## src/rtl/spi_reg_slave_if.sv

```systemverilog
// Serial pins plus register-file outputs of the SPI register responder.
// frame_err exists only when SPI_SLAVE_ERR_EN is defined.
interface spi_reg_slave_if #(
    parameter int DATA_W = 3
);
    logic              spi_sclk;
    logic              spi_mosi;
    logic              spi_ss_n;
    logic              spi_miso;
    logic [DATA_W-1:0] t_r_wait;
    logic [DATA_W-1:0] t_g_wait;
    logic              wr_pulse;
`ifdef SPI_SLAVE_ERR_EN
    logic              frame_err;
`endif

    modport slave (
        input  spi_sclk, spi_mosi, spi_ss_n,
        output spi_miso, t_r_wait, t_g_wait, wr_pulse
`ifdef SPI_SLAVE_ERR_EN
        , output frame_err
`endif
    );

    modport master (
        output spi_sclk, spi_mosi, spi_ss_n,
        input  spi_miso, t_r_wait, t_g_wait, wr_pulse
`ifdef SPI_SLAVE_ERR_EN
        , input frame_err
`endif
    );
endinterface

```

## src/rtl/spi_reg_slave.sv

```systemverilog
// SPI mode-0 responder with a two-entry register file, oversampled in the clk domain.
// Define SPI_SLAVE_ERR_EN for the frame_err strobe and the abort counter at ADDR 8'h03.
module spi_reg_slave #(
    parameter int                DATA_W      = 3,
    parameter logic [DATA_W-1:0] R_WAIT_INIT = 3'h3,
    parameter logic [DATA_W-1:0] G_WAIT_INIT = 3'h4,
    parameter int                SYNC_STAGES = 2
) (
    input  logic            clk,
    input  logic            n_rst,
    spi_reg_slave_if.slave  bus
);
    typedef enum logic [2:0] {IDLE, CMD, ADDR, DATA, DONE} state_t;

    logic [SYNC_STAGES-1:0] sclk_sync_q, mosi_sync_q, ss_sync_q;
    logic                   sclk_prev_q, ss_prev_q;
    logic                   sclk_cur, mosi_cur, ss_cur;
    logic                   sclk_rise, sclk_fall, ss_fall;

    state_t            state_q, state_d;
    logic [2:0]        bit_cnt_q, bit_cnt_d;
    logic [7:0]        rx_q, rx_d, rx_next;
    logic [7:0]        addr_q, addr_d;
    logic [7:0]        tx_q, tx_d;
    logic [7:0]        rd_data;
    logic              cmd_wr_q, cmd_wr_d;
    logic              miso_q, miso_d;
    logic              wr_pulse_q, wr_pulse_d;
    logic [DATA_W-1:0] r_wait_q, r_wait_d, g_wait_q, g_wait_d;
`ifdef SPI_SLAVE_ERR_EN
    logic              err_pulse_q, err_pulse_d;
    logic [7:0]        err_cnt_q, err_cnt_d;
`endif

    assign sclk_cur  = sclk_sync_q[SYNC_STAGES-1];
    assign mosi_cur  = mosi_sync_q[SYNC_STAGES-1];
    assign ss_cur    = ss_sync_q[SYNC_STAGES-1];
    assign sclk_rise = sclk_cur & ~sclk_prev_q;
    assign sclk_fall = ~sclk_cur & sclk_prev_q;
    assign ss_fall   = ~ss_cur & ss_prev_q;
    assign rx_next   = {rx_q[6:0], mosi_cur};

    // Read data is chosen from the address byte as it completes.
    always_comb begin
        rd_data = 8'h00;
        case (rx_next)
            8'h00:   rd_data = 8'(r_wait_q);
            8'h01:   rd_data = 8'(g_wait_q);
`ifdef SPI_SLAVE_ERR_EN
            8'h03:   rd_data = err_cnt_q;
`endif
            default: rd_data = 8'h00;
        endcase
    end

    always_comb begin
        state_d    = state_q;
        bit_cnt_d  = bit_cnt_q;
        rx_d       = rx_q;
        addr_d     = addr_q;
        tx_d       = tx_q;
        cmd_wr_d   = cmd_wr_q;
        miso_d     = miso_q;
        wr_pulse_d = 1'b0;
        r_wait_d   = r_wait_q;
        g_wait_d   = g_wait_q;
`ifdef SPI_SLAVE_ERR_EN
        err_pulse_d = 1'b0;
        err_cnt_d   = err_cnt_q;
`endif
        unique case (state_q)
            IDLE: begin
                if (ss_fall) begin
                    state_d   = CMD;
                    bit_cnt_d = 3'd0;
                    rx_d      = 8'h00;
                    if (sclk_rise) begin
                        rx_d      = {7'd0, mosi_cur};
                        bit_cnt_d = 3'd1;
                    end
                end
            end
            CMD, ADDR, DATA: begin
                if (ss_cur) begin
                    // Aborted frame: drop everything collected so far.
                    state_d   = IDLE;
                    bit_cnt_d = 3'd0;
                    rx_d      = 8'h00;
                    addr_d    = 8'h00;
                    tx_d      = 8'h00;
                    cmd_wr_d  = 1'b0;
                    miso_d    = 1'b0;
`ifdef SPI_SLAVE_ERR_EN
                    err_pulse_d = 1'b1;
                    if (err_cnt_q != 8'hFF) err_cnt_d = err_cnt_q + 8'd1;
`endif
                end else begin
                    if (sclk_rise) begin
                        rx_d      = rx_next;
                        bit_cnt_d = bit_cnt_q + 3'd1;
                        if (bit_cnt_q == 3'd7) begin
                            if (state_q == CMD) begin
                                cmd_wr_d = rx_next[0];
                                state_d  = ADDR;
                            end else if (state_q == ADDR) begin
                                addr_d  = rx_next;
                                tx_d    = rd_data;
                                state_d = DATA;
                            end else begin
                                state_d = DONE;
                                if (cmd_wr_q) begin
                                    if (addr_q == 8'h00) begin
                                        r_wait_d   = rx_next[DATA_W-1:0];
                                        wr_pulse_d = 1'b1;
                                    end else if (addr_q == 8'h01) begin
                                        g_wait_d   = rx_next[DATA_W-1:0];
                                        wr_pulse_d = 1'b1;
                                    end
`ifdef SPI_SLAVE_ERR_EN
                                    else if (addr_q == 8'h03) err_cnt_d = 8'h00;
`endif
                                end
                            end
                        end
                    end
                    // First fall in DATA presents tx[7]; the master samples it on the next rise.
                    if (sclk_fall && state_q == DATA) begin
                        miso_d = tx_q[7];
                        tx_d   = {tx_q[6:0], 1'b0};
                    end
                end
            end
            DONE: begin
                if (ss_cur) begin
                    state_d   = IDLE;
                    bit_cnt_d = 3'd0;
                    rx_d      = 8'h00;
                    tx_d      = 8'h00;
                    miso_d    = 1'b0;
                end
            end
            default: state_d = IDLE;
        endcase
    end

    always_ff @(posedge clk or negedge n_rst) begin
        if (!n_rst) begin
            sclk_sync_q <= '0;
            mosi_sync_q <= '0;
            ss_sync_q   <= '1;
            sclk_prev_q <= 1'b0;
            ss_prev_q   <= 1'b1;
            state_q     <= IDLE;
            bit_cnt_q   <= 3'd0;
            rx_q        <= 8'h00;
            addr_q      <= 8'h00;
            tx_q        <= 8'h00;
            cmd_wr_q    <= 1'b0;
            miso_q      <= 1'b0;
            wr_pulse_q  <= 1'b0;
            r_wait_q    <= R_WAIT_INIT;
            g_wait_q    <= G_WAIT_INIT;
`ifdef SPI_SLAVE_ERR_EN
            err_pulse_q <= 1'b0;
            err_cnt_q   <= 8'h00;
`endif
        end else begin
            sclk_sync_q <= {sclk_sync_q[SYNC_STAGES-2:0], bus.spi_sclk};
            mosi_sync_q <= {mosi_sync_q[SYNC_STAGES-2:0], bus.spi_mosi};
            ss_sync_q   <= {ss_sync_q[SYNC_STAGES-2:0], bus.spi_ss_n};
            sclk_prev_q <= sclk_cur;
            ss_prev_q   <= ss_cur;
            state_q     <= state_d;
            bit_cnt_q   <= bit_cnt_d;
            rx_q        <= rx_d;
            addr_q      <= addr_d;
            tx_q        <= tx_d;
            cmd_wr_q    <= cmd_wr_d;
            miso_q      <= miso_d;
            wr_pulse_q  <= wr_pulse_d;
            r_wait_q    <= r_wait_d;
            g_wait_q    <= g_wait_d;
`ifdef SPI_SLAVE_ERR_EN
            err_pulse_q <= err_pulse_d;
            err_cnt_q   <= err_cnt_d;
`endif
        end
    end

    assign bus.spi_miso = (state_q == DATA) & miso_q;
    assign bus.t_r_wait = r_wait_q;
    assign bus.t_g_wait = g_wait_q;
    assign bus.wr_pulse = wr_pulse_q;
`ifdef SPI_SLAVE_ERR_EN
    assign bus.frame_err = err_pulse_q;
`endif
endmodule
```

## src/flat_wrapper.sv

```systemverilog
// flat-port wrapper written by rule: the top's interface ports become plain ports
module spi_reg_slave_flat 
#(
    parameter int                DATA_W      = 3,
    parameter logic [DATA_W-1:0] R_WAIT_INIT = 3'h3,
    parameter logic [DATA_W-1:0] G_WAIT_INIT = 3'h4,
    parameter int                SYNC_STAGES = 2
)
  (clk, n_rst, bus_spi_sclk, bus_spi_mosi, bus_spi_ss_n, bus_spi_miso, bus_t_r_wait, bus_t_g_wait, bus_wr_pulse);
  spi_reg_slave_if #(.DATA_W(DATA_W)) bus_i ();
  input  logic clk;
  input  logic n_rst;
  input wire logic [$bits(bus_i.spi_sclk)-1:0] bus_spi_sclk;
  input wire logic [$bits(bus_i.spi_mosi)-1:0] bus_spi_mosi;
  input wire logic [$bits(bus_i.spi_ss_n)-1:0] bus_spi_ss_n;
  output wire logic [$bits(bus_i.spi_miso)-1:0] bus_spi_miso;
  output wire logic [$bits(bus_i.t_r_wait)-1:0] bus_t_r_wait;
  output wire logic [$bits(bus_i.t_g_wait)-1:0] bus_t_g_wait;
  output wire logic [$bits(bus_i.wr_pulse)-1:0] bus_wr_pulse;
  assign bus_i.spi_sclk = bus_spi_sclk;
  assign bus_i.spi_mosi = bus_spi_mosi;
  assign bus_i.spi_ss_n = bus_spi_ss_n;
  assign bus_spi_miso = bus_i.spi_miso;
  assign bus_t_r_wait = bus_i.t_r_wait;
  assign bus_t_g_wait = bus_i.t_g_wait;
  assign bus_wr_pulse = bus_i.wr_pulse;
  spi_reg_slave #(.DATA_W(DATA_W), .R_WAIT_INIT(R_WAIT_INIT), .G_WAIT_INIT(G_WAIT_INIT), .SYNC_STAGES(SYNC_STAGES)) u_core (.clk(clk), .n_rst(n_rst), .bus(bus_i));
endmodule
```

## config.mk

```make
export PLATFORM = ihp-sg13g2
export DESIGN_NAME = spi_reg_slave_flat
export DESIGN_NICKNAME = d
export VERILOG_FILES = /design/src/rtl/spi_reg_slave_if.sv /design/src/rtl/spi_reg_slave.sv /design/src/flat_wrapper.sv
export SDC_FILE = /design/constraint.sdc
export NUM_CORES = 1
export LEC_CHECK = 0
export BUFFER_PORTS_ARGS = -buffer_cell sg13g2_buf_4
export CORE_MARGIN = 20
export CORE_UTILIZATION = 54
export DETAILED_ROUTE_END_ITERATION = 8
export PLACE_DENSITY = 0.79
export SYNTH_ARGS = -nofsm -noshare
export SYNTH_HDL_FRONTEND = slang
export SYNTH_SLANG_ARGS = --single-unit
```

## constraint.sdc

```tcl
create_clock -name clk -period 1.36 [get_ports clk]
set_clock_uncertainty 0.05 [all_clocks]
set_input_delay 0.136 -clock clk [delete_from_list [all_inputs] [get_ports clk]]
set_output_delay 0.136 -clock clk [all_outputs]
set_load 0.01 [all_outputs]
```

## ihp-sg13g2_excerpts/config.mk

```make
# From ihp-sg13g2/config.mk (excerpt)
# The design's config.mk overrides what is set with ?=.
export DONT_USE_CELLS += \
sg13g2_lgcp_1 \
sg13g2_sighold \
sg13g2_slgcp_1 \
sg13g2_dfrbp_2
export CORE_MARGIN ?= 17.5
export PLACE_DENSITY ?= 0.65
export MIN_ROUTING_LAYER    ?= Metal2
export MAX_ROUTING_LAYER    ?= Metal5
```

## ihp-sg13g2_excerpts/tech.lef

```lef
# From ihp-sg13g2/lef/sg13g2_tech.lef (excerpt)
LAYER Metal2
  TYPE ROUTING ;
  DIRECTION VERTICAL ;
  PITCH 0.48 ;
  WIDTH 0.20 ;
END Metal2
LAYER Metal3
  TYPE ROUTING ;
  DIRECTION HORIZONTAL ;
  PITCH 0.42 ;
  WIDTH 0.20 ;
END Metal3
LAYER Metal4
  TYPE ROUTING ;
  DIRECTION VERTICAL ;
  PITCH 0.48 ;
  WIDTH 0.20 ;
END Metal4
LAYER Metal5
  TYPE ROUTING ;
  DIRECTION HORIZONTAL ;
  PITCH 0.42 ;
  WIDTH 0.20 ;
END Metal5
# From ihp-sg13g2/lef/sg13g2_stdcell.lef (excerpt)
SITE CoreSite
  CLASS CORE ;
  SIZE 0.48 BY 3.78 ;
END CoreSite
```

## ihp-sg13g2_excerpts/setRC.tcl

```tcl
# From ihp-sg13g2/setRC.tcl (excerpt)
# kohm/um and pF/um, for estimates until the routed wires are extracted.
set_layer_rc -layer Metal2 -resistance 2.53519E-03 -capacitance 1.69121E-04
set_layer_rc -layer Metal3 -resistance 1.54329E-03 -capacitance 1.82832E-04
set_layer_rc -layer Metal4 -resistance 6.31424E-04 -capacitance 1.66454E-04
set_layer_rc -layer Metal5 -resistance 6.84051E-04 -capacitance 8.57431E-05
set_wire_rc -signal -resistance 2.07259E-03 -capacitance 1.73072E-04
set_wire_rc -clock -resistance 2.48603E-03 -capacitance 1.44812E-04
```

## ihp-sg13g2_excerpts/cells.lib

```liberty
/* An excerpt, not the whole library; the values are those that the flow read. It holds, for a
   selection of cell families, the type with the most instances after synthesis of the first run.
   Some cells of the worst setup path after synthesis of the first run are included. Delay tables
   are given for some arcs of that path. Where several tables fit an arc's edges, the slowest sets
   its delay; tables that set no delay on this path are left out. The other tables are samples, cut
   to their first index points. Everything else is left out. */
/* ihp-sg13g2/lib/sg13g2_stdcell_typ_1p20V_25C.lib */
library (sg13g2_stdcell_typ_1p20V_25C) {
  delay_model : table_lookup;
  capacitive_load_unit (1,pf);
  leakage_power_unit : "1pW";
  time_unit : "1ns";
  voltage_unit : "1V";
  input_threshold_pct_fall : 50;
  input_threshold_pct_rise : 50;
  nom_temperature : 25;
  nom_voltage : 1.2;
  output_threshold_pct_fall : 50;
  output_threshold_pct_rise : 50;
  slew_lower_threshold_pct_fall : 20;
  slew_lower_threshold_pct_rise : 20;
  slew_upper_threshold_pct_fall : 80;
  slew_upper_threshold_pct_rise : 80;
  operating_conditions (sg13g2_stdcell_typ_1p20V_25C) {
    process : 1;
    temperature : 25;
    voltage : 1.2;
  }
  lu_table_template (TIMING_DELAY_7x7ds1) {
    variable_1 : input_net_transition;
    variable_2 : total_output_net_capacitance;
  }
  power_lut_template (passive_POWER_7x1ds1) {
    variable_1 : input_transition_time;
  }
  cell (sg13g2_buf_2) {
    area : 9.072;
    pin (X) {
      direction : "output";
      function : "A";
      timing () {
        related_pin : "A";
        timing_sense : positive_unate;
        timing_type : combinational;
        cell_fall (TIMING_DELAY_7x7ds1) {
          index_1 ("0.0186, 0.0966, 0.174, 0.3294, 0.6408, 1.263, 2.5074");
          index_2 ("0.001, 0.0468, 0.078, 0.1296, 0.216, 0.36, 0.6");
          values ( \
            "0.0610477, 0.122568, 0.157706, 0.215185, 0.311077, 0.470558, 0.736255", \
            "0.0973287, 0.160149, 0.195372, 0.252816, 0.348678, 0.508213, 0.773823", \
            "0.121182, 0.185907, 0.221283, 0.278717, 0.374545, 0.533945, 0.799671", \
            "0.154834, 0.224317, 0.259635, 0.317004, 0.4127, 0.572011, 0.837483", \
            "0.200369, 0.278554, 0.314848, 0.371552, 0.466412, 0.625818, 0.890958", \
            "0.25536, 0.348347, 0.386094, 0.442896, 0.537948, 0.696205, 0.961124", \
            "0.323575, 0.436744, 0.478766, 0.539276, 0.635419, 0.794093, 1.05872" \
          );
        }
      }
    }
    pin (A) {
      direction : "input";
      capacitance : 0.00261926;
    }
  }
  cell (sg13g2_dfrbpq_1) {
    area : 48.9888;
    cell_leakage_power : 510.516;
    pin (Q) {
      direction : "output";
      function : "IQ";
      timing () {
        related_pin : "CLK";
        timing_sense : non_unate;
        timing_type : rising_edge;
        cell_rise (TIMING_DELAY_7x7ds1) {
          index_1 ("0.0186, 0.0966, 0.174, 0.3294, 0.6408, 1.263, 2.5074");
          index_2 ("0.001, 0.0234, 0.039, 0.0648, 0.108, 0.18, 0.3");
          values ( \
            "0.156312, 0.221556, 0.264872, 0.336742, 0.456284, 0.655461, 0.98727", \
            "0.193883, 0.259702, 0.303134, 0.374646, 0.494267, 0.693571, 1.02603", \
            "0.219552, 0.28525, 0.328671, 0.400172, 0.519756, 0.718981, 1.05283", \
            "0.258003, 0.323679, 0.367198, 0.438686, 0.558207, 0.75734, 1.0894", \
            "0.313349, 0.378983, 0.422406, 0.494019, 0.613563, 0.812697, 1.14462", \
            "0.389671, 0.455303, 0.498808, 0.570266, 0.689911, 0.889149, 1.22102", \
            "0.492522, 0.55849, 0.601935, 0.673454, 0.793027, 0.992345, 1.32417" \
          );
        }
      }
    }
    pin (CLK) {
      direction : "input";
      capacitance : 0.00276968;
      internal_power () {
        rise_power (passive_POWER_7x1ds1) {
          index_1 ("0.0186, 0.0966");
          values ( \
            "0.0110468, 0.0106605" \
          );
        }
      }
    }
    pin (D) {
      direction : "input";
      capacitance : 0.00141962;
    }
    pin (RESET_B) {
      direction : "input";
      capacitance : 0.00508666;
    }
    ff (IQ,IQN) {
      clear : "RESET_B'";
      clocked_on : "CLK";
      next_state : "D";
    }
  }
  cell (sg13g2_inv_1) {
    area : 5.4432;
    cell_leakage_power : 63.0032;
    pin (Y) {
      direction : "output";
      function : "!(A)";
    }
    pin (A) {
      direction : "input";
      capacitance : 0.00286745;
    }
  }
  cell (sg13g2_mux2_1) {
    area : 18.144;
    pin (X) {
      direction : "output";
      function : "(!S*A0)+(S*A1)";
      timing () {
        related_pin : "S";
        timing_sense : negative_unate;
        timing_type : combinational;
        when : "(A0 * !A1)";
        cell_fall (TIMING_DELAY_7x7ds1) {
          index_1 ("0.0186, 0.0966, 0.174, 0.3294, 0.6408, 1.263, 2.5074");
          index_2 ("0.001, 0.0234, 0.039, 0.0648, 0.108, 0.18, 0.3");
          values ( \
            "0.138607, 0.204684, 0.240811, 0.299048, 0.395457, 0.555442, 0.821987", \
            "0.171992, 0.237997, 0.274246, 0.332492, 0.428918, 0.58914, 0.855724", \
            "0.193266, 0.259153, 0.295551, 0.353757, 0.450214, 0.610351, 0.876965", \
            "0.223782, 0.289763, 0.326061, 0.384371, 0.480781, 0.640974, 0.90745", \
            "0.268417, 0.334422, 0.370815, 0.429111, 0.525507, 0.685743, 0.952196", \
            "0.330238, 0.396961, 0.433315, 0.491585, 0.588106, 0.748273, 1.01484", \
            "0.412935, 0.481315, 0.517845, 0.576458, 0.672935, 0.833431, 1.0999" \
          );
        }
      }
    }
    pin (A0) {
      direction : "input";
      capacitance : 0.00278055;
    }
    pin (A1) {
      direction : "input";
      capacitance : 0.00288461;
    }
    pin (S) {
      direction : "input";
      capacitance : 0.00505031;
    }
  }
  cell (sg13g2_nand3_1) {
    area : 9.072;
    cell_leakage_power : 87.1848;
    pin (Y) {
      direction : "output";
      function : "!(A*B*C)";
    }
    pin (A) {
      direction : "input";
      capacitance : 0.00287977;
    }
    pin (B) {
      direction : "input";
      capacitance : 0.00300949;
    }
    pin (C) {
      direction : "input";
      capacitance : 0.00297917;
    }
  }
}
```

# The excerpt's cells in the synthesized netlist of the first run
# synth_cells_by_type
lib_cell	count	total_area_um2
dfrbpq_1	46	2253.5
nand3_1	22	199.6
inv_1	21	114.3
mux2_1	16	290.3
buf_2	4	36.3
types not in the excerpt (24)	127	1275.4
total	236	4169.3

# Slew, load and delay along the worst setup path after synthesis of the first run
# OpenSTA, ideal clock, no wires.
# synth_launch
path_kind	register -> register
launch_clock_arrival_ns	0.0000
# synth_arcs
lib_cell	arc	edges	input_transition_ns	output_load_pF	cell_delay_ns	t_out_ns
dfrbpq_1	CLK -> Q	rise -> rise	0.0000	0.0232	0.2120	0.2120
nand3_1	A -> Y	rise -> fall	0.1025	0.0036	0.0876	0.2996
buf_4	A -> X	fall -> fall	0.0681	0.0209	0.1001	0.3997
or2_1	B -> X	fall -> fall	0.0324	0.0082	0.1126	0.5123
buf_2	A -> X	fall -> fall	0.0432	0.0320	0.1144	0.6268
nor4_2	C -> Y	fall -> rise	0.0610	0.0153	0.1906	0.8174
mux2_1	S -> X	rise -> fall	0.2034	0.0014	0.2003	1.0177
# synth_path_end
t_arrival_ns	1.0177
t_required_ns	1.1881
setup_slack_ns	0.1704

==> results of run 1 <==
-- power breakdown --
group / internal [mW] / switching (mW) / total, mW
logic: 0.0675 / 0.0821 / 0.150
registers: 1.85 / 0.0153 / 1.87
clock network: 0.247 / 0.283 / 0.530
total: 2.17 / 0.380 / 2.55
-- critical path: cells and delay by family (launching register included) --
kind	cells	cell delay [ps]
flops	1	210
buf+inv	2	240
compound gates	1	60
simple gates	3	580
-- area by class of cell --
type                            instances  area, sq um  area share (%)
Inverter                               21          114            2.46
Sequential cell                        46         2250            48.5
Timing Repair Buffer                   49          490            10.5
Multi-Input combinational cell        155         1650            35.5
Clock inverter                          2         10.9           0.234
Clock buffer                            9          131            2.81
-- placed cells by master, fill, tap and decap left out, types with 2 or more instances in the layout --
cell	instances
mux2_1	15
nor4_1	2
o21ai_1	15
nand3b_1	6
dlygate4sd3_1	3
nor4_2	4
nand2b_1	5
buf_1	31
nand3_1	22
or3_1	4
buf_2	2
a21oi_1	7
or2_1	2
nor3_1	6
and2_1	7
nor2_1	12
dfrbpq_1	46
inv_1	23
nand4_1	12
a22oi_1	4
buf_4	21
nor2b_1	4
nand2_1	20
-- stage by stage --
stage          util (%)  setup WS (ps)
6_report           64.0           82.0
4_1_cts            63.3           67.3
3_5_place_dp       60.7           81.3
2_1_floorplan         -            170
3_3_place_gp       60.7           66.0
5_1_grt            64.0           6.56
-- sequential cells by signal, indices dropped and copies added, names as in the netlist, 3 cells and up --
register / flops
u_core.addr_q: 8
u_core.tx_q: 8
u_core.rx_q: 7
u_core.bit_cnt_q: 3
u_core.bus.t_g_wait: 3
u_core.bus.t_r_wait: 3
u_core.state_q: 3
-- timing repair --
item                       in CTS  in global routing
setup buffers                   0                  2
setup endpoints to repair       0                 22
hold endpoints to repair        3                  0
gates resized for setup         0                  4
hold buffers                    3                  0
-- metal layers --
layer,share of wire [%],vias up,global-route usage [%]
Metal1,-,944,-
Metal2,52,790,15.6
Metal3,45,39,9.03
Metal4,2.9,0,0
Metal5,0,-,0
-- path summary, 6_finish.rpt --
kind	start	endpoint	slack, ps	cells past startpoint
max	u_core.sclk_sync_q[1]$_DFF_PN0_	u_core.addr_q[2]$_DFFE_PN0P_	80	6
min	n_rst	u_core.addr_q[7]$_DFFE_PN0P_	60	1
max reg2reg	u_core.sclk_sync_q[1]$_DFF_PN0_	u_core.addr_q[2]$_DFFE_PN0P_	80	6
min reg2reg	u_core.sclk_sync_q[0]$_DFF_PN0_	u_core.sclk_sync_q[1]$_DFF_PN0_	150	0
max in group asynchronous	n_rst	u_core.cmd_wr_q$_DFFE_PN0P_	790	3
min in group clk	u_core.sclk_sync_q[0]$_DFF_PN0_	u_core.sclk_sync_q[1]$_DFF_PN0_	150	0
-- logic make-up after synthesis --
| family | synth area share, % |
|---|---|
| and+or+nand+nor | 25.3 |
| AOI/OAI and AO/OA | 6.52 |
| muxes | 6.96 |
| buffers and inverters | 6.79 |
| xor gates and xnor gates | 0.348 |
| DFF | 54.0 |
==> flow_summary.json, run 1 <==
{
  "drive_gt1_share_pct": 11.3,
  "wl_metal4_um": 187,
  "cpMaxStageDelayCell": "nor4_2",
  "synth_common_cells": "46 x dfrbpq_1, 22 x nand3_1, 21 x inv_1, 20 x nand2_1, 16 x mux2_1",
  "grt_pass1_wl_um": 10800,
  "cp-start-kind": "register",
  "crit_type": "reg -> reg",
  "port_buffers": 12,
  "crit_fanout": 8,
  "rsz0062_at_grt": "no",
  "synth_cell_types": 29,
  "totalWireLength_um": 6540,
  "start_util_pct": 57.4,
  "hold_viol": 0,
  "first_global_vias": 1823,
  "period_needed_ps": 1280,
  "fin_tns_setup_ps": 0,
  "drv_fanout": 0,
  "wl_metal3_um": 2940,
  "core_area_sq_um": 7260,
  "dp.cells": 266,
  "whs_ps": 57.5,
  "setup_viol": 0,
  "antenna_found_initial": 0,
  "hold_path.class": "in -> async",
  "drt-metal2-wl_um": 3400,
  "avgSynthCellArea_sq_um": 17.7,
  "cp_common_cell": "buf_1",
  "worst_pin_slew_ps": 350,
  "ios": 13,
  "drt_first_pass_iters": 4,
  "clockBufferDepth": 2,
  "antenna-diode-count": 0,
  "nets": 287,
  "min_period_over_period_pct": 94.0,
  "crit_chain": "nand2b_1, buf_1, buf_1, nor4_2, nand2_1, o21ai_1",
  "max_cap_viol_count": 0,
  "leakagePower_nw": 187,
  "first_iter_violations": 138,
  "n_fill_cell": 369,
  "powerDensity_nw_per_um2": 549,
  "num_tap_cells": 0,
  "grt_usage_pct": 5.95,
  "vdd_drop_max_v": 0.00504,
  "cp-end-kind": "register",
  "synth_seq_area_share_pct": 54.0,
  "synth_top_area_share_pct": 54.0,
  "synthMostInstantiatedCell": "dfrbpq_1",
  "dieArea_sq_um": 16400,
  "yosysWarnings": 1,
  "max_stage_delay_ps": 350,
  "rows": 22,
  "grt_max_degree": 9,
  "drtAntennaViolNets": 0,
  "die_y_um": 128,
  "viasPerCell": 6.29,
  "netlist_top_cells_area": "dfrbpq_1 54%, mux2_1 7.0%, nand3_1 4.8%",
  "wire_per_inst_um": 23.2,
  "synthFlopType": "dfrbpq_1",
  "syn-instance-count": 236,
  "critPathArrivalTime_ps": 1320,
  "cts-root-buf": "buf_4",
  "dpl-instance-area_sq_um": 4410,
  "clk_latency_ps": 230,
  "maxSlewViolCount": 0,
  "die_w_um": 128,
  "status": "finished, final reports clean",
  "numCtsBuffers": 9,
  "drcViolationCount": 0,
  "ys_ff_latch": 46,
  "slew_headroom_pct": 86.0,
  "clk_pin_slew_ps": 50,
  "stdcell_area_sq_um": 4650,
  "vias": 1773,
  "postSynthNetCount": 241,
  "fin_total_pwr_mw": 2.55,
  "synth_area_leader_cell": "dfrbpq_1",
  "tritoncts": "built",
  "netlist_area_sq_um": 4170,
  "timing.fmax_mhz": 782,
  "gp_congestion": 0.473,
  "overflow": 0,
  "h-tree-depth": 3,
  "syn2layout_area_growth_pct": 11.4,
  "required_ps": 1400,
  "numClockSinks": 46,
  "fin_cells": 282,
  "dp_hpwl_um": 4980
}
(Power assumes the default switching activity.)
==> inputs of run 2 (changes only) <==
--- a/config.mk
+++ b/config.mk
@@ -7,9 +7,10 @@
 export LEC_CHECK = 0
 export BUFFER_PORTS_ARGS = -buffer_cell sg13g2_buf_4
 export CORE_MARGIN = 20
-export CORE_UTILIZATION = 54
+export CORE_UTILIZATION = 45
 export DETAILED_ROUTE_END_ITERATION = 8
-export PLACE_DENSITY = 0.79
+export PLACE_DENSITY = 0.69
+export RECOVER_POWER = 100
 export SYNTH_ARGS = -nofsm -noshare
 export SYNTH_HDL_FRONTEND = slang
 export SYNTH_SLANG_ARGS = --single-unit
==> flow_summary.json, run 2 (synthesis gave the netlist of run 1 again) <==
{
  "gp_congestion": 0.470,
  "cp_common_cell": "buf_1",
  "rsz0062_at_grt": "no",
  "hold_path.class": "reg -> reg",
  "cts-root-buf": "buf_4",
  "drt_first_pass_iters": 4,
  "stdcell_area_sq_um": 4570,
  "critPathTopFamily": "buffers and inverters",
  "antenna-diode-count": 0,
  "dp_hpwl_um": 4870,
  "drcViolationCount": 0,
  "crit_type": "reg -> reg",
  "numClockSinks": 46,
  "viasPerCell": 6.27,
  "first_global_vias": 1787,
  "drt-metal2-wl_um": 3280,
  "max_cap_viol_count": 0,
  "drtAntennaViolNets": 0,
  "cp-start-kind": "register",
  "fin_total_pwr_mw": 2.54,
  "powerDensity_nw_per_um2": 555,
  "wl_metal3_um": 2980,
  "die_w_um": 136,
  "drv_fanout": 0,
  "nets": 284,
  "reg_top3": "u_core.addr_q (8), u_core.tx_q (8), u_core.rx_q (7)",
  "clk_pin_slew_ps": 50,
  "required_ps": 1410,
  "setup_viol": 0,
  "overflow": 0,
  "globalRoutemetal2Util_pct": 12.3,
  "grt_usage_pct": 5.09,
  "h-tree-depth": 3,
  "max_stage_delay_ps": 190,
  "dp.cells": 264,
  "first_iter_violations": 123,
  "slew_headroom_pct": 87.0,
  "cp-end-kind": "register",
  "period_needed_ps": 1260,
  "dieArea_sq_um": 18600,
  "port_buffers": 12,
  "crit_buf_inv": 3,
  "ios": 13,
  "busiest_layer": "Metal2",
  "dpl-instance-area_sq_um": 4400,
  "worst_pin_slew_ps": 326,
  "status": "finished, final reports clean",
  "use_metal4_pct": 0,
  "clockBufferDepth": 2,
  "metal3_usage_pct": 8.46,
  "timing.fmax_mhz": 793,
  "leakagePower_nw": 279,
  "antenna_found_initial": 0,
  "numCtsBuffers": 9,
  "tritoncts": "built",
  "startpoint": "u_core.state_q[1]$_DFFE_PN0P_",
  "syn2layout_area_growth_pct": 9.53,
  "crit_chain": "nor2_1, buf_1, buf_1, or2_1, a21oi_1, buf_2, o21ai_1",
  "wl_metal4_um": 116,
  "final_common_cell": "dfrbpq_1",
  "start_util_pct": 47.9,
  "wire_per_inst_um": 22.9,
  "r2r_start": "u_core.state_q[1]$_DFFE_PN0P_",
  "rows": 24,
  "core_area_sq_um": 8710,
  "hold_viol": 0,
  "fin_cells": 279,
  "fin_tns_setup_ps": 0,
  "cpMaxStageDelayCell": "dfrbpq_1",
  "grt_max_degree": 9,
  "min_period_over_period_pct": 92.8,
  "clk_latency_ps": 230,
  "hp-start": "u_core.ss_sync_q[0]$_DFF_PN1_",
  "critPathArrivalTime_ps": 1310,
  "num_tap_cells": 0,
  "vias": 1749,
  "die_y_um": 136,
  "vdd_drop_max_v": 0.00619,
  "totalWireLength_um": 6390,
  "crit_fanout": 7,
  "drive_gt1_share_pct": 5.73,
  "maxSlewViolCount": 0,
  "final_cell_mix": "46 x dfrbpq_1, 32 x buf_1, 23 x inv_1, 22 x nand3_1, 20 x nand2_1",
  "grt_pass1_wl_um": 10600
}
==> run 2: final timing paths <==
path,end,cells past startpoint,slack (ps)
setup / recovery,u_core.addr_q[6]$_DFFE_PN0P_,7,100
hold / removal,u_core.ss_sync_q[1]$_DFF_PN1_,0,140
setup reg to reg,u_core.addr_q[6]$_DFFE_PN0P_,7,100
hold reg to reg,u_core.ss_sync_q[1]$_DFF_PN1_,0,140
max in group asynchronous,u_core.miso_q$_DFFE_PN0P_,3,600
min in group asynchronous,u_core.addr_q[4]$_DFFE_PN0P_,1,180
==> run 2: metrics by stage <==
| stage | hold slack [ps] | setup slack [ps] | utilization [%] |
|---|---|---|---|
| after global routing | 149 | 7.67 | 52.4 |
| final | 144 | 98.2 | 52.4 |
| after CTS | 59.2 | 36.3 | 52.7 |
| after detailed placement | 134 | 51.9 | 50.5 |
| after floorplan | 118 | 170 | - |
| after global placement | 134 | 52.9 | 50.5 |
==> run 2: layout make-up <==
class                   instances  area, sq um
fillers                       482         4140
flip-flops and latches         46         2250
multi-input cells             155         1630
repair buffers                 46          430
clock buffers                   9          131
inverters                      21          114
clock inverters                 2         10.9
==> run 2: repair_timing <==
action                                 in CTS  in global routing
hold buffers                                3                  0
gates resized for setup                     0                  1
setup buffers                               0                  1
setup endpoints to repair                   0                 11
endpoints found under the hold margin       3                  0
==> run 2: power by group <==
group | switching (mW) | internal [mW]
clock network | 0.281 | 0.247
registers | 0.0180 | 1.85
logic | 0.0761 | 0.0582
total | 0.375 | 2.16
==> run 2: layer usage <==
metal | vias to the layer above | part of all wire (%)
Metal5 | - | 0.20
Metal3 | 29 | 47
Metal2 | 777 | 51
Metal1 | 940 | -
Metal4 | 3 | 1.8
==> inputs of run 3 (changes only) <==
--- a/config.mk
+++ b/config.mk
@@ -5,9 +5,11 @@
 export SDC_FILE = /design/constraint.sdc
 export NUM_CORES = 1
 export LEC_CHECK = 0
+export ABC_AREA = 1
 export BUFFER_PORTS_ARGS = -buffer_cell sg13g2_buf_4
 export CORE_MARGIN = 20
 export CORE_UTILIZATION = 45
+export CTS_CLUSTER_DIAMETER = 50
 export DETAILED_ROUTE_END_ITERATION = 8
 export PLACE_DENSITY = 0.69
 export RECOVER_POWER = 100
==> flow_summary.json, run 3 <==
{
  "worst_slack_ps": 105,
  "drtAntennaViolNets": 0,
  "grt_pass1_wl_um": 9840,
  "setup_viol": 0,
  "worst_pin_slew_ps": 256,
  "leakagePower_nw": 273,
  "clk_latency_ps": 230,
  "rows": 24,
  "num_tap_cells": 0,
  "die_w_um": 134,
  "synthMostInstantiatedCell": "nand2_1",
  "dpl-instance-area_sq_um": 4170,
  "final_cell_mix": "72 x nand2_1, 46 x dfrbpq_1, 41 x inv_1, 28 x o21ai_1, 24 x nor2_1",
  "max_cap_viol_count": 0,
  "required_ps": 1420,
  "synth_seq_area_share_pct": 57.2,
  "synth_cell_types": 22,
  "critPathArrivalTime_ps": 1320,
  "fin_total_pwr_mw": 3.34,
  "max_stage_delay_ps": 230,
  "cpMaxStageDelayCell": "dfrbpq_1",
  "tritoncts": "built",
  "cts-root-buf": "buf_4",
  "drv_fanout": 0,
  "start_util_pct": 46.7,
  "ff2ff_path_depth": 7,
  "drive_gt1_share_pct": 6.73,
  "maxSlewViolCount": 0,
  "synth_common_cells": "70 x nand2_1, 46 x dfrbpq_1, 37 x inv_1, 28 x o21ai_1, 23 x nor2_1",
  "numClockSinks": 46,
  "overflow": 0,
  "viasPerCell": 5.65,
  "synth_area_leader_cell": "dfrbpq_1",
  "hold_viol": 0,
  "numCtsBuffers": 9,
  "min_period_over_period_pct": 92.3,
  "wire_per_inst_um": 20.5,
  "antenna-diode-count": 0,
  "dp_hpwl_um": 4500,
  "powerDensity_nw_per_um2": 770,
  "timing.fmax_mhz": 797,
  "crit_chain": "nor2_2, nand2_1, o21ai_1, nand2_1, buf_1, nand2_1, o21ai_1",
  "drcViolationCount": 0,
  "ios": 13,
  "gp_congestion": 0.467,
  "totalWireLength_um": 6080,
  "netlist_top_cells_area": "dfrbpq_1 57%, nand2_1 13%, o21ai_1 6.4%",
  "vias": 1677,
  "h-tree-depth": 3,
  "grt_usage_pct": 5.02,
  "die_y_um": 134,
  "nets": 302,
  "status": "finished, final reports clean",
  "crit_fanout": 7,
  "dieArea_sq_um": 17900,
  "rsz0062_at_grt": "no",
  "vdd_drop_max_v": 0.0115,
  "syn2layout_area_growth_pct": 10.1,
  "cp_common_cell": "nand2_1",
  "synth_top_area_share_pct": 57.2,
  "final_common_cell": "nand2_1",
  "first_global_vias": 1712,
  "fin_tns_setup_ps": 0,
  "synthFlopType": "dfrbpq_1",
  "syn-instance-count": 257,
  "yosysWarnings": 1,
  "antenna_found_initial": 0,
  "clk_pin_slew_ps": 50,
  "whs_ps": 143,
  "regToRegSetupSlack_ps": 100,
  "ys_ff_latch": 46,
  "slew_headroom_pct": 89.8,
  "grt_max_degree": 9,
  "cp-start-kind": "register",
  "port_buffers": 12,
  "n_fill_cell": 494,
  "cp-end-kind": "register",
  "clockBufferDepth": 2,
  "dp_slack_ps": 98.2,
  "drt_first_pass_iters": 4,
  "avgSynthCellArea_sq_um": 15.3,
  "stdcell_area_sq_um": 4340,
  "crit_type": "reg -> reg",
  "period_needed_ps": 1260,
  "core_area_sq_um": 8450,
  "first_iter_violations": 61,
  "hold_path.class": "in -> async",
  "netlist_area_sq_um": 3940,
  "reg_top3": "u_core.addr_q (8), u_core.tx_q (8), u_core.rx_q (7)",
  "postSynthNetCount": 262
}
==> run 3: cell count changes in the layout (fill, tap and decap cells not counted), sizes merged, moves of 13 or more <==
cell	previous run	this run
inv	23	42
mux2	16	0
nand2	20	72
buf	44	30
nor2	12	26
o21ai	15	28
==> run 3: repair_timing <==
item                       CTS  global route
setup buffers                0             3
hold buffers                 3             0
setup endpoints to repair    0             7
resized for setup            0             0
hold endpoints to repair     3             0
==> run 3: critical path: cells and delay by family (launching register included) <==
family                 cells  cell delay, ps
buffers and inverters      1             170
AOI/OAI and AO/OA          2             200
and+or+nand+nor            4             500
DFF                        1             230
==> run 3: logic make-up (layout without fill, tap and decap cells) <==
kind of cell | after synthesis | after routing | share of synthesized area [%]
and+or+nand+nor | 127 | 127 | 25.9
buffers and inverters | 44 | 84 | 7.46
xor gates and xnor gates | 1 | 1 | 0.368
DFF | 46 | 46 | 57.2
AOI/OAI and AO/OA | 39 | 39 | 9.11
==> run 3: stage by stage <==
step | cells | utilization [%]
3_5_place_dp | 280 | 49.3
3_3_place_gp | 280 | 49.3
4_1_cts | 294 | 51.6
6_report | 297 | 51.4
5_1_grt | 297 | 51.4
2_1_floorplan | 257 | -
==> run 3: power breakdown <==
group          internal, mW  switching, mW
Clock                 0.248          0.289
Sequential             2.05         0.0852
Combinational         0.223          0.448
==> run 3: cell type report <==
type	count	area [sq um]	share of cell area (%)
Clock inverter	2	10.9	0.251
Inverter	40	223	5.14
Multi-Input combinational cell	167	1380	31.8
Sequential cell	46	2250	51.9
Clock buffer	9	131	3.01
Timing Repair Buffer	33	345	7.94
==> run 3: per-layer routing <==
layer   up-vias  routed length, um  part of all wire (%)  global-route usage, %
Metal4        2                142                   2.3                      0
Metal3       38               2680                    44                   8.38
Metal5        -                 14                  0.23                      0
Metal1      918                  -                     -                      -
Metal2      719               3250                    53                   12.2
==> run 3: path summary, 6_finish.rpt <==
| path | from | end |
|---|---|---|
| min in group clk | u_core.mosi_sync_q[0]$_DFF_PN0_ | u_core.mosi_sync_q[1]$_DFF_PN0_ |
| hold / removal | n_rst | u_core.rx_q[1]$_DFFE_PN0P_ |
| setup reg to reg | u_core.state_q[0]$_DFFE_PN0P_ | u_core.tx_q[3]$_DFFE_PN0P_ |
| max in group asynchronous | n_rst | u_core.sclk_sync_q[1]$_DFF_PN0_ |
| hold reg to reg | u_core.mosi_sync_q[0]$_DFF_PN0_ | u_core.mosi_sync_q[1]$_DFF_PN0_ |
| setup / recovery | u_core.state_q[0]$_DFFE_PN0P_ | u_core.tx_q[3]$_DFFE_PN0P_ |
